--- src/rtl/vq_decompress_top.sv ---
`default_nettype none
// +--------------------------------------------------------------------------+
// | Module   : vq_decompress_top                                             |
// | Purpose  : Vector-quantization image decompressor. For every pixel n it  |
// |            reads tag RAM2[n] and looks up codeword RAM1[tag[5:0]]. It    |
// |            then writes that codeword to RAM3[n] in ascending order, and  |
// |            raises a sticky done flag when all pixels are written.        |
// | Ports    : clk            - system clock, rising edge                    |
// |            rst            - asynchronous, active-low reset               |
// |            RAM1_Q/A/D/WE/OE - codebook RAM (read only, D/WE tied 0)      |
// |            RAM2_Q/A/D/WE/OE - tag stream RAM (read only, D/WE tied 0)    |
// |            RAM3_A/D/WE/OE   - output pixel RAM (write only, OE tied 0)   |
// |            done           - completion flag, held until reset            |
// | Options  : CODEBOOK_CACHE_EN - preload the codebook into a register file |
// |            in a LOAD state, then run a 2-stage pipeline with no RAM1     |
// |            traffic. Undefined: 3-stage pipeline reading RAM1 per pixel.  |
// | Revision : 1.0 - initial release                                         |
// +--------------------------------------------------------------------------+
module vq_decompress_top #(
   parameter int NUM_PIXELS = 4096,
   parameter int CB_SIZE    = 64,
   parameter int ADDR_W     = 20,
   parameter int DATA_W     = 24
) (
   input  logic              clk,
   input  logic              rst,
   input  logic [DATA_W-1:0] RAM1_Q,
   output logic [ADDR_W-1:0] RAM1_A,
   output logic [DATA_W-1:0] RAM1_D,
   output logic              RAM1_WE,
   output logic              RAM1_OE,
   input  logic [DATA_W-1:0] RAM2_Q,
   output logic [ADDR_W-1:0] RAM2_A,
   output logic [DATA_W-1:0] RAM2_D,
   output logic              RAM2_WE,
   output logic              RAM2_OE,
   output logic [ADDR_W-1:0] RAM3_A,
   output logic [DATA_W-1:0] RAM3_D,
   output logic              RAM3_WE,
   output logic              RAM3_OE,
   output logic              done
);

   localparam int                c_IDX_W    = $clog2(CB_SIZE);
   localparam logic [ADDR_W-1:0] c_LAST_PIX = ADDR_W'(NUM_PIXELS - 1);

   localparam logic [2:0] c_ST_IDLE  = 3'd0;
   localparam logic [2:0] c_ST_RUN   = 3'd2;
   localparam logic [2:0] c_ST_DRAIN = 3'd3;
   localparam logic [2:0] c_ST_DONE  = 3'd4;
`ifdef CODEBOOK_CACHE_EN
   localparam logic [2:0] c_ST_LOAD  = 3'd1;
   localparam int                 c_CNT_W   = $clog2(CB_SIZE + 1);
   localparam logic [c_CNT_W-1:0] c_LD_LAST = c_CNT_W'(CB_SIZE);
`endif

   logic [2:0]         r_state;
   logic [2:0]         w_state_nxt;
   logic               w_issue_nxt;
   logic [ADDR_W-1:0]  w_pix_nxt;
   logic               w_done_nxt;
   logic               w_pipe_busy;

   // S0 issue registers: RAM2_A doubles as the pixel counter n.
   logic               r_ram2_oe;
   logic [ADDR_W-1:0]  r_ram2_a;
   // S1 valid and the delayed pixel address travelling with it.
   logic               r_v1;
   logic [ADDR_W-1:0]  r_n1;
   logic               r_done;

   logic [c_IDX_W-1:0] w_tag;
   // Tag bits above the codebook index carry no meaning.
   logic               w_unused_tag_hi;

   assign w_tag           = RAM2_Q[c_IDX_W-1:0];
   assign w_unused_tag_hi = &{1'b0, RAM2_Q[DATA_W-1:c_IDX_W]};

`ifdef CODEBOOK_CACHE_EN
   logic [c_CNT_W-1:0] r_ld_cnt;
   logic [c_CNT_W-1:0] w_ld_cnt_nxt;
   logic               w_ld_rd_nxt;
   logic               r_ram1_oe;
   logic [ADDR_W-1:0]  r_ram1_a;
   logic               r_ld_v;
   logic [c_IDX_W-1:0] r_ld_k;
   logic [DATA_W-1:0]  r_cb_mem [CB_SIZE];
`else
   logic               r_v2;
   logic [ADDR_W-1:0]  r_n2;
`endif

   // ---------------- FSM: state register ----------------
   always_ff @(posedge clk or negedge rst) begin
      if (!rst) begin
         r_state <= c_ST_IDLE;
      end else begin
         r_state <= w_state_nxt;
      end
   end

   // ---------------- FSM: next-state logic ----------------
   always_comb begin
      w_state_nxt = r_state;
      case (r_state)
`ifdef CODEBOOK_CACHE_EN
         c_ST_IDLE:  w_state_nxt = c_ST_LOAD;
         // One extra LOAD cycle lets the last codebook word land in the file.
         c_ST_LOAD:  if (r_ld_cnt == c_LD_LAST) w_state_nxt = c_ST_RUN;
`else
         c_ST_IDLE:  w_state_nxt = c_ST_RUN;
`endif
         c_ST_RUN:   if (r_ram2_a == c_LAST_PIX) w_state_nxt = c_ST_DRAIN;
         c_ST_DRAIN: if (!w_pipe_busy) w_state_nxt = c_ST_DONE;
         c_ST_DONE:  w_state_nxt = c_ST_DONE;
         default:    w_state_nxt = c_ST_IDLE;
      endcase
   end

   // ---------------- FSM: output logic ----------------
   // Computes next values of the registered outputs from the next state so
   // that the first S0 issue coincides with RUN entry.
   always_comb begin
      w_issue_nxt = (w_state_nxt == c_ST_RUN);
      w_pix_nxt   = '0;
      if (w_issue_nxt && (r_state == c_ST_RUN)) begin
         w_pix_nxt = r_ram2_a + ADDR_W'(1);
      end
      w_done_nxt  = (w_state_nxt == c_ST_DONE);
`ifdef CODEBOOK_CACHE_EN
      w_ld_cnt_nxt = (r_state == c_ST_LOAD) ? r_ld_cnt + c_CNT_W'(1) : '0;
      w_ld_rd_nxt  = (w_state_nxt == c_ST_LOAD) && (w_ld_cnt_nxt != c_LD_LAST);
`endif
   end

   // ---------------- pipeline registers ----------------
   always_ff @(posedge clk or negedge rst) begin
      if (!rst) begin
         r_ram2_oe <= 1'b0;
         r_ram2_a  <= '0;
         r_v1      <= 1'b0;
         r_n1      <= '0;
         r_done    <= 1'b0;
`ifdef CODEBOOK_CACHE_EN
         r_ld_cnt  <= '0;
         r_ram1_oe <= 1'b0;
         r_ram1_a  <= '0;
         r_ld_v    <= 1'b0;
         r_ld_k    <= '0;
`else
         r_v2      <= 1'b0;
         r_n2      <= '0;
`endif
      end else begin
         r_ram2_oe <= w_issue_nxt;
         r_ram2_a  <= w_pix_nxt;
         r_v1      <= r_ram2_oe;
         r_n1      <= r_ram2_a;
         r_done    <= w_done_nxt;
`ifdef CODEBOOK_CACHE_EN
         r_ld_cnt  <= w_ld_cnt_nxt;
         r_ram1_oe <= w_ld_rd_nxt;
         r_ram1_a  <= w_ld_rd_nxt ? ADDR_W'(w_ld_cnt_nxt) : '0;
         r_ld_v    <= r_ram1_oe;
         r_ld_k    <= r_ram1_a[c_IDX_W-1:0];
`else
         r_v2      <= r_v1;
         r_n2      <= r_n1;
`endif
      end
   end

`ifdef CODEBOOK_CACHE_EN
   // Codebook file needs no reset: every entry is reloaded before use.
   always_ff @(posedge clk) begin
      if (r_ld_v) begin
         r_cb_mem[r_ld_k] <= RAM1_Q;
      end
   end

   assign w_pipe_busy = r_v1;
   assign RAM1_A      = r_ram1_a;
   assign RAM1_OE     = r_ram1_oe;
   assign RAM3_A      = r_n1;
   assign RAM3_WE     = r_v1;
   assign RAM3_D      = r_v1 ? r_cb_mem[w_tag] : '0;
`else
   // RAM1_A/RAM3_D come straight from the RAM output registers; gating with
   // the stage valid keeps them at zero outside the pipeline.
   assign w_pipe_busy = r_v1 | r_v2;
   assign RAM1_A      = r_v1 ? ADDR_W'(w_tag) : '0;
   assign RAM1_OE     = r_v1;
   assign RAM3_A      = r_n2;
   assign RAM3_WE     = r_v2;
   assign RAM3_D      = r_v2 ? RAM1_Q : '0;
`endif

   assign RAM2_A  = r_ram2_a;
   assign RAM2_OE = r_ram2_oe;
   assign done    = r_done;

   assign RAM1_D  = '0;
   assign RAM1_WE = 1'b0;
   assign RAM2_D  = '0;
   assign RAM2_WE = 1'b0;
   assign RAM3_OE = 1'b0;

endmodule
`default_nettype wire

--- config.mk ---
export PLATFORM = ihp-sg13g2
export DESIGN_NAME = vq_decompress_top
export DESIGN_NICKNAME = d
export VERILOG_FILES = /design/src/rtl/vq_decompress_top.sv
export SDC_FILE = /design/constraint.sdc
export NUM_CORES = 1
export LEC_CHECK = 0
export BUFFER_PORTS_ARGS = -buffer_cell sg13g2_buf_2
export CORE_ASPECT_RATIO = 0.5
export CORE_MARGIN = 22
export CORE_UTILIZATION = 44
export DETAILED_ROUTE_END_ITERATION = 10
export GPL_TIMING_DRIVEN = 0
export HOLD_SLACK_MARGIN = 0.02
export PLACE_DENSITY_LB_ADDON = 0.05
export SLEW_MARGIN = 10
export SYNTH_ARGS = -nofsm -noshare
export SYNTH_HDL_FRONTEND = slang
export SYNTH_SLANG_ARGS = --single-unit
--- constraint.sdc ---
create_clock -name clk -period 1.3 [get_ports clk]
set_input_delay 0.13 -clock clk [delete_from_list [all_inputs] [get_ports clk]]
set_output_delay 0.13 -clock clk [all_outputs]
set_load 0.01 [all_outputs]
# After elaboration in Yosys (flattened, before gate mapping)
# Cells that the tools add are included.
[totals]
ff_bits = 67
inputBits = 50
ramBits = 0
memories = 0
romBits = 0
latchBits = 0
[classes]
n_addsub = 1
n_mux = 6
n_reduce_logical = 2
n_bitwise = 1
magnitude_cmp = 0
n_mul = 0
eq_ne = 6
n_div = 0
n_shift = 0
[op_table]
columns = ["cell", "n"]
rows = [
  ["$mux W24", 1],
  ["$add A20 B1 Y20 const B", 1],
  ["$eq A20 B12 Y1 const B", 1],
  ["$mux W20", 1],
  ["$pmux W3 S4", 1],
  ["$eq A3 B2 Y1 const B", 3],
  ["$eq A3 B3 Y1 const B", 2],
  ["$mux W3", 2],
  ["$mux W6", 1],
  ["$logic_not A3 Y1", 1],
  ["$logic_and A1 B1 Y1", 1],
  ["$or A1 B1 Y1", 1],
]

# Longest topological paths before layout
# Gate-level depths: netlist of run 1.
[logic_depth]
depth_word = 6
mapped_depth = 8

# Worst setup path after synthesis of run 1
# No wires, ideal clock.
[synth_path]
kind = "flip-flop to flip-flop"
from = "register r_ram2_a[0], in the netlist RAM2_A[0]"
to = "register r_ram2_a[4], in the netlist RAM2_A[4]"
required_time_ps = 1181
path_slack_ps = 124
arrival_time_ps = 1057
stages_incl_launch_ff = 9
path_cell_list = "dfrbpq_1 -> and4_1 -> buf_8 -> nand4_1 -> buf_4 -> o21ai_1 -> buf_4 -> buf_16 -> nor2_2"
[synth_between]
elab_chain_len = 6
elab_cells_between_ends = 7
classes_between = "add/sub (1); eq/ne (2); mux (3); reduce/logical (1)"
[synth_rtl]
columns = ["item", "line_no", "source"]
rows = [
  ["start: declaration", "66", "logic [ADDR_W-1:0] r_ram2_a;"],
  ["start signal: assignment", "156", "r_ram2_a <= w_pix_nxt;"],
  ["$eq A20 B12 Y1", "113", "c_ST_RUN: if (r_ram2_a == c_LAST_PIX) w_state_nxt = c_ST_DRAIN;"],
  ["$mux W3", "113", ""],
  ["$pmux W3 S4", "105", "case (r_state)"],
  ["$eq A3 B2 Y1", "124", "w_issue_nxt = (w_state_nxt == c_ST_RUN);"],
  ["$logic_and A1 B1 Y1", "126", "if (w_issue_nxt && (r_state == c_ST_RUN)) begin"],
  ["$mux W20 (*)", "126", ""],
  ["net w_pix_nxt[4]", "60", "logic [ADDR_W-1:0] w_pix_nxt;"],
]
# Mark *: on every way through the listed nets, which the timed path passes. The rest lies on a longest branch.

# Final worst setup path of run 1
[layout_path]
from = "register r_ram2_a[1], in the netlist RAM2_A[1]"
to = "register r_ram2_a[7], in the netlist RAM2_A[7]"
# The elaborated chain is that of the path after synthesis.

==> flow_summary_export.csv, run 1 <==
group,metric,value,unit
timing,skew,8.77,ps
synth,synthDistinctLibCells,25,
timing,maxSlewHeadroom,90.4,%
grt,grt_pass1_wl,18.5,mm
setup_path,endpoint_kind,"register",
pwr,p_per_area,722,nW/um^2
clock_network,clock_sinks,66,
clock_network,insertion_delay,290,ps
synth,synth.top_cell.area_share,64.1,%
synth,avgSynthCellArea,19.5,sq um
floorplanning,core_area,10900,sq um
floorplanning,nWellTaps,0,
floorplanning,pin_count,189,
grt,grt_overflow,0,
clock_network,htree_num_levels,4,
timing,fanout_violations,1,
synth,synth.ff_latch_count,66,
grt,grt.total_usage,7.34,%
timing,period_needed,1240,ps
timing,hold_slack,185,ps
synth,ys_warn_count,1,
floorplanning,die_h,120,um
synth,synthCells,259,
layout,final_common_cell,"buf_2",
placed_design,hpwl,10.1,mm
drt,routed_via_density,4.61,
grt,grt_max_degree,17,
synth,synth_top_area_cell,"dfrbpq_1",
setup_path,required,1470,ps
floorplanning,die_x,195,um
layout,drive_gt1_share,31.7,%
timing,hold_violations,0,
timing,max_slew.worst_pin.slew,240,ps
timing,period_share,95.3,%
layout,fillCellCount,487,
clock_network,clock_path_buffers,2,
synth,syn_area,5050,sq um
pwr,leakagePower,270,nW
synth,synth_area_leaders,"dfrbpq_1, buf_1, and2_1",
setup_path,rr_worst_depth,9,
clock_network,cts_tree,"built",
drt,ant_nets,0,
status,violations,"fanout limit",
grt,antenna_found_initial,0,
pwr,finalPower,0.00551,W
floorplanning,die_area,23400,sq um
setup_path,worstSetupPathType,"register to register",
min_path,holdCritPathClass,"register to register",
clock_network,hold_buffers,0,
drt,num_vias,2253,
clock_network,clk_pin_slew,30,ps
layout,layout.nets,527,
setup_path,worstSetupStartpointType,"register",
status,status,"finished, violations left",
grt,grt_pass1_vias,2390,
min_path,worst_hold_startpoint,"r_n1[15]",
clock_network,cts_buffers,17,
setup_path,crit_fanout,8,
setup_path,cp.arrival,1410,ps
drt,routed_wl,12.8,mm
setup_path,r2r_slack,60,ps
drt,dr.pass1.iters,4,
timing,drv_slew,0,
drt,drt_iter0_markers,87,
floorplanning,std_cell_rows,19,
timing,finalSetupViolations,0,
clock_network,cts_root_buf,"buf_8",
setup_path,timing.rr.end,"RAM2_A[7]",
job,drv_cap,0,
drt,drc,0,
layout,final_cell_mix,"buf_2, buf_1, tielo",
layout,areaGrowthSynthToFinish,51.2,%
layout,antenna_cells,0,
drt,wl_per_cell,26.1,um
placed_design,port_buffers,105,
setup_path,r2r-start,"RAM2_A[1]",
floorplanning,initial_core_util,46.5,%
min_path,hold_depth,0,
timing,timing.fmax,0.807,GHz
pwr,max-vdd-ir-drop,5.66,mV
min_path,min_to,"RAM3_A[15]",
synth,seq_area_frac_synth,64.1,%
placed_design,gp_congestion,0.688,
registers in the layout (all words and copies together) (netlist names):
register,flops
RAM1_OE,1
RAM2_A,20
RAM2_OE,1
RAM3_A,20
RAM3_WE,1
done,1
r_n1,20
r_state,2
critical path: stages (launching register included):
cell      delay (ps)
dfrbpq_2         190
and4_2           200
nand4_1          130
buf_4            110
o21ai_1          110
buf_4            130
buf_16            80
buf_16            70
buf_16            70
nor2_2            30
cell families (layout without fill, tap and decap cells):
family / count (synthesis) / after routing / share of synthesized area (%)
compound gates: 20 / 20 / 3.59
xor+xnor: 12 / 12 / 3.45
buf+inv: 76 / 242 / 12.3
flops: 66 / 66 / 64.1
other cells: 1 / 65 / 0.144
simple gates: 84 / 84 / 16.4
report_power, final:
part / internal (W) / switching [W]
Sequential: 0.00269 / 0
Clock: 0.00187 / 0.000724
Combinational: 0.0000964 / 0.000132
worst max path at each step:
stage          cells after the start  slack (ps)      start         to
6_report                           9          60  RAM2_A[1]  RAM2_A[7]
4_1_cts                           10          10  RAM2_A[3]  RAM2_A[7]
2_1_floorplan                      8         120  RAM2_A[0]  RAM2_A[4]
3_5_place_dp                      11        -630  RAM2_A[0]  RAM2_A[6]
5_1_grt                            9          -8  RAM2_A[1]  RAM2_A[4]
3_3_place_gp                       8          40  RAM2_A[0]  RAM2_A[9]
metal layers:
layer	GRT usage [%]	wire, um
Metal2	15.0	5520
Metal3	14.3	7190
Metal5	0	0
Metal4	0	69
cells in the mapped netlist:
master / instances
buf_1: 68
dfrbpq_1: 66
and2_1: 31
o21ai_1: 11
nor2_2: 10
a21oi_1: 9
xor2_1: 8
nand2_1: 7
nand3_1: 7
or3_1: 6
and4_1: 5
nand4_1: 5
nor2_1: 4
xnor2_1: 4
buf_4: 3
inv_1: 3
nor3_1: 3
nor4_1: 2
and3_2: 1
buf_16: 1
buf_8: 1
nand2b_1: 1
nand3b_1: 1
or2_1: 1
tielo: 1
per-stage QoR:
| stage | area (sq um) | instances | TNS, ps | utilization (%) | setup slack (ps) |
|---|---|---|---|---|---|
| after global routing | 7630 | 489 | -39.4 | 70.3 | -8.27 |
| after CTS | 7540 | 486 | 0 | 69.4 | 11.3 |
| after global placement | 6460 | 428 | 0 | 59.5 | 36.3 |
| after floorplan | 5510 | 323 | 0 | - | 124 |
| after detailed placement | 6610 | 448 | -8190 | 60.9 | -628 |
| final | 7630 | 489 | 0 | 70.3 | 61.3 |
repair_timing:
item	4_1_cts	5_1_grt
pin swaps	2	5
setup buffers	8	4
endpoints found under the setup margin	37	33
gates resized for setup	18	12
endpoints found under the hold margin	0	0
cloned	0	0
final cells by class:
cell class / instances / area (sq um) / area share [%]
Buffer: 72 / 582 / 7.63
Clock buffer: 17 / 749 / 9.82
Clock inverter: 14 / 76.2 / 0.999
Inverter: 3 / 16.3 / 0.214
Multi-Input combinational cell: 116 / 1200 / 15.7
Sequential cell: 66 / 3250 / 42.6
Tie cell: 65 / 472 / 6.18
Timing Repair Buffer: 136 / 1290 / 16.9
(Power assumes the default switching activity.)
==> inputs of run 2 (changes only) <==
PLACE_DENSITY = 0.88   (was default)
PLACE_DENSITY_LB_ADDON = default   (was 0.05)
SKIP_CTS_REPAIR_TIMING = 1   (was default)
==> flow_summary_export.csv, run 2 (synthesis gave the netlist of run 1 again) <==
group,metric,value,unit
status,status,"finished, violations left",
status,violations,"fanout limit, setup timing",
clock_network,clk_pin_slew,30,ps
timing,tns,-522,ps
clock_network,clock_sinks,66,
timing,period_share,105,%
setup_path,path_buf_inv,6,
layout,final_cell_mix,"buf_2, buf_1, tielo",
setup_path,cp_slowest_cell,"and4_2",
setup_path,max_stage_delay,220,ps
drt,wl_metal4,359,um
placed_design,port_buffers,105,
setup_path,worst_path_most_repeated_cell,"buf_16",
clock_network,htree_num_levels,4,
setup_path,crit_chain,"and4_2 > buf_8 > nand4_1 > buf_4 > o21ai_1 > buf_4 > buf_16 > buf_16 > buf_16 > nor2_2",
floorplanning,die_h,120,um
drt,dr.pass1.iters,4,
timing,finalSetupViolations,13,
floorplanning,pin_count,189,
pwr,max-vdd-ir-drop,8.54,mV
layout,drive_gt1_share,31.9,%
setup_path,rr_worst_depth,10,
placed_design,gp_congestion,0.655,
timing,hold_violations,0,
setup_path,cp.arrival,1530,ps
placed_design,post-place-ws,-675,ps
setup_path,crit_family,"buffers and inverters",
drt,routed_wl,14.2,mm
setup_path,endpoint_kind,"register",
timing,period_needed,1360,ps
grt,antenna_found_initial,0,
setup_path,required,1470,ps
min_path,hold_depth,0,
drt,route.metal3.wl,6.51,mm
setup_path,worstSetupStartpointType,"register",
timing,rsz0062_at_grt,"true",
floorplanning,die_x,195,um
drt,wl_metal2,7.31,mm
layout,layout.nets,537,
timing,skew,13.3,ps
drt,drc,0,
drt,routed_via_density,4.93,
grt,grt_overflow,0,
grt,grt_pass1_wl,17.8,mm
clock_network,insertion_delay,300,ps
floorplanning,std_cell_rows,19,
drt,num_vias,2460,
pwr,leakagePower,276,nW
clock_network,clock_path_buffers,2,
clock_network,cts_root_buf,"buf_8",
grt,grt_pass1_vias,2224,
layout,fillCellCount,429,
timing,maxSlewHeadroom,90.4,%
drt,drt_iter0_markers,212,
layout,areaGrowthSynthToFinish,52.8,%
job,drv_cap,0,
drt,maxUsedRoutingLayer,"Metal4",
setup_path,r2r-start,"RAM2_A[3]",
floorplanning,nWellTaps,0,
clock_network,cts_tree,"built",
timing,fanout_violations,1,
floorplanning,initial_core_util,46.5,%
min_path,min_to,"RAM3_A[15]",
setup_path,crit_fanout,8,
floorplanning,die_area,23400,sq um
layout,antenna_cells,0,
floorplanning,core_area,10900,sq um
min_path,worst_hold_startpoint,"r_n1[15]",
grt,grt.total_usage,7.08,%
grt,grt_max_degree,17,
timing,timing.fmax,0.734,GHz
timing,drv_slew,0,
timing,setup_slack,-62.1,ps
pwr,p_per_area,720,nW/um^2
drt,wl_per_cell,28.4,um
placed_design,hpwl,9.74,mm
clock_network,cts_buffers,17,
layout,final_common_cell,"buf_2",
setup_path,timing.rr.end,"RAM2_A[12]",
setup_path,worstSetupPathType,"register to register",
timing,max_slew.worst_pin.slew,241,ps
setup_path,r2r_slack,-60,ps
min_path,holdCritPathClass,"register to register",
drt,ant_nets,0,
==> run 2: per-layer routing <==
metal,GRT usage (%),up-vias
Metal5,0,-
Metal4,0,0
Metal3,11.8,62
Metal1,-,1241
Metal2,17.2,1157
==> run 2: how the worst max path moves through the flow <==
stage,startpoint,endpoint,cells after the start,slack (ps)
6_report,RAM2_A[3],RAM2_A[12],10,-60
5_1_grt,RAM2_A[3],RAM2_A[12],10,-140
4_1_cts,RAM2_A[0],RAM2_A[4],11,-710
3_5_place_dp,RAM2_A[0],RAM2_A[12],11,-670
3_3_place_gp,RAM2_A[0],RAM2_A[7],8,50
2_1_floorplan,RAM2_A[0],RAM2_A[4],8,120
==> run 2: stage by stage <==
step	area (sq um)	hold slack [ps]	util [%]	power [W]	cells
floorplan	5510	184	-	0.00282	323
global placement	6460	184	59.5	0.00291	428
detailed placement	6620	184	61.0	0.00292	450
CTS	7450	180	68.6	0.00552	481
global route	7710	172	71.0	0.00568	499
finish	7710	188	71.0	0.00555	499
==> run 2: final cells by class <==
cell class                 count  area [sq um]  share of cell area [%]
clock buffer                  17           749                    9.71
clock inverter                14          76.2                   0.988
tie                           65           472                    6.11
multi-input combinational    116          1190                    15.5
inverter                       3          16.3                   0.212
buffer                        72           582                    7.55
timing repair buffer         146          1370                    17.8
sequential                    66          3250                    42.2
==> run 2: report_power, final <==
group          switching [W]  internal (W)
clock               0.000766       0.00187
combinational       0.000132     0.0000972
sequential                 0       0.00269
total               0.000898       0.00466
==> inputs of run 3 (changes only) <==
GPL_TIMING_DRIVEN = default   (was 0)
==> flow_summary_export.csv, run 3 (synthesis gave the netlist of run 1 again) <==
group,metric,value,unit
status,status,"finished, violations left",
status,violations,"fanout limit",
setup_path,crit_fanout,7,
drt,num_vias,2038,
grt,grt_pass1_wl,16.6,mm
floorplanning,die_area,23400,sq um
layout,final_cell_mix,"buf_2, dfrbpq_1, tielo",
drt,drc,0,
clock_network,clk_pin_slew,30,ps
drt,wl_metal4,310,um
timing,fanout_violations,1,
timing,skew,5.90,ps
clock_network,cts_root_buf,"buf_8",
placed_design,gp_congestion,0.662,
clock_network,insertion_delay,290,ps
grt,grt_max_degree,17,
placed_design,hpwl,9.03,mm
min_path,holdCritPathClass,"input pin to asynchronous set/reset pin",
layout,final_common_cell,"buf_2",
grt,antenna_found_initial,0,
floorplanning,initial_core_util,46.5,%
clock_network,clock_sinks,66,
setup_path,rr_worst_depth,6,
clock_network,clock_path_buffers,2,
pwr,finalPower,0.00547,W
pwr,leakagePower,309,nW
timing,hold_violations,0,
setup_path,endpoint_kind,"register",
floorplanning,die_x,195,um
drt,wl_metal2,5.91,mm
timing,maxSlewHeadroom,91.2,%
floorplanning,pin_count,189,
layout,areaGrowthSynthToFinish,37.5,%
timing,max_slew.worst_pin.slew,222,ps
drt,wl_per_cell,27.9,um
drt,dr.pass1.iters,4,
timing,period_share,95.3,%
layout,layout.nets,458,
clock_network,htree_num_levels,4,
drt,ant_nets,0,
layout,final-seq-area,3230,sq um
setup_path,r2r-start,"RAM2_A[10]",
floorplanning,die_h,120,um
layout,antenna_cells,0,
job,drv_cap,0,
grt,grt_pass1_vias,2124,
layout,utilization,63.9,%
floorplanning,std_cell_rows,19,
pwr,max-vdd-ir-drop,3.60,mV
drt,route.metal3.wl,5.48,mm
grt,grt_overflow,0,
grt,grt.total_usage,6.52,%
pwr,p_per_area,788,nW/um^2
setup_path,cp.arrival,1410,ps
clock_network,cts_tree,"built",
floorplanning,core_area,10900,sq um
layout,multi_input_area,1180,sq um
setup_path,required,1470,ps
placed_design,port_buffers,105,
setup_path,crit_path_start,"RAM2_A[10]",
timing,timing.fmax,0.807,GHz
timing,finalSetupViolations,0,
timing,period_needed,1240,ps
drt,routed_wl,11.7,mm
layout,fillCellCount,486,
drt,routed_via_density,4.85,
timing,drv_slew,0,
setup_path,worstSetupStartpointType,"register",
layout,drive_gt1_share,32.9,%
floorplanning,nWellTaps,0,
clock_network,cts_buffers,17,
drt,drt_iter0_markers,82,
setup_path,worstSetupPathType,"register to register",
-- run 3: final timing paths --
check	to	slack, ps
worst max-delay path	RAM2_A[7]	60
worst min register to register	RAM3_A[5]	190
worst max register to register	RAM2_A[7]	60
min in group clk	RAM3_A[5]	190
max in group asynchronous	r_n1[15]	790
worst min-delay path	r_n1[5]	40
-- run 3: cell type report --
class	instances	share of cell area [%]
sequential	66	46.6
multi-input combinational	116	17.1
clock buffer	17	10.8
clock inverter	14	1.10
tie	65	6.80
timing repair buffer	139	17.4
inverter	3	0.235
-- run 3: power breakdown --
| group | switching [W] | internal [W] |
|---|---|---|
| clock network | 0.000729 | 0.00187 |
| logic | 0.000116 | 0.0000671 |
| registers | 0 | 0.00269 |
| total | 0.000845 | 0.00462 |
-- run 3: layer usage --
layer | GRT usage [%] | part of all wire (%) | vias to the layer above
Metal1 | - | - | 1081
Metal2 | 15.9 | 50 | 910
Metal3 | 10.6 | 47 | 47
Metal4 | 0.275 | 2.6 | 0
Metal5 | 0 | 0 | -
-- run 3: critical path, cell delays in order, from the launching register on --
cell      delay, ps
dfrbpq_1        210
and4_1          220
nand4_1         150
buf_2           120
o21ai_1         170
buf_2           190
nor2_2           60
-- run 3: through the flow --
step | instances | hold slack [ps] | setup TNS, ps | setup WS, ps | area (sq um)
after floorplan | 323 | 184 | 0 | 124 | 5510
after global placement | 388 | 184 | 0 | 77.8 | 6100
after detailed placement | 388 | 184 | 0 | 22.8 | 6100
after CTS | 419 | 38.7 | 0 | 7.14 | 6930
after global routing | 420 | 37.0 | -394 | -38.5 | 6940
final | 420 | 42.8 | 0 | 61.4 | 6940
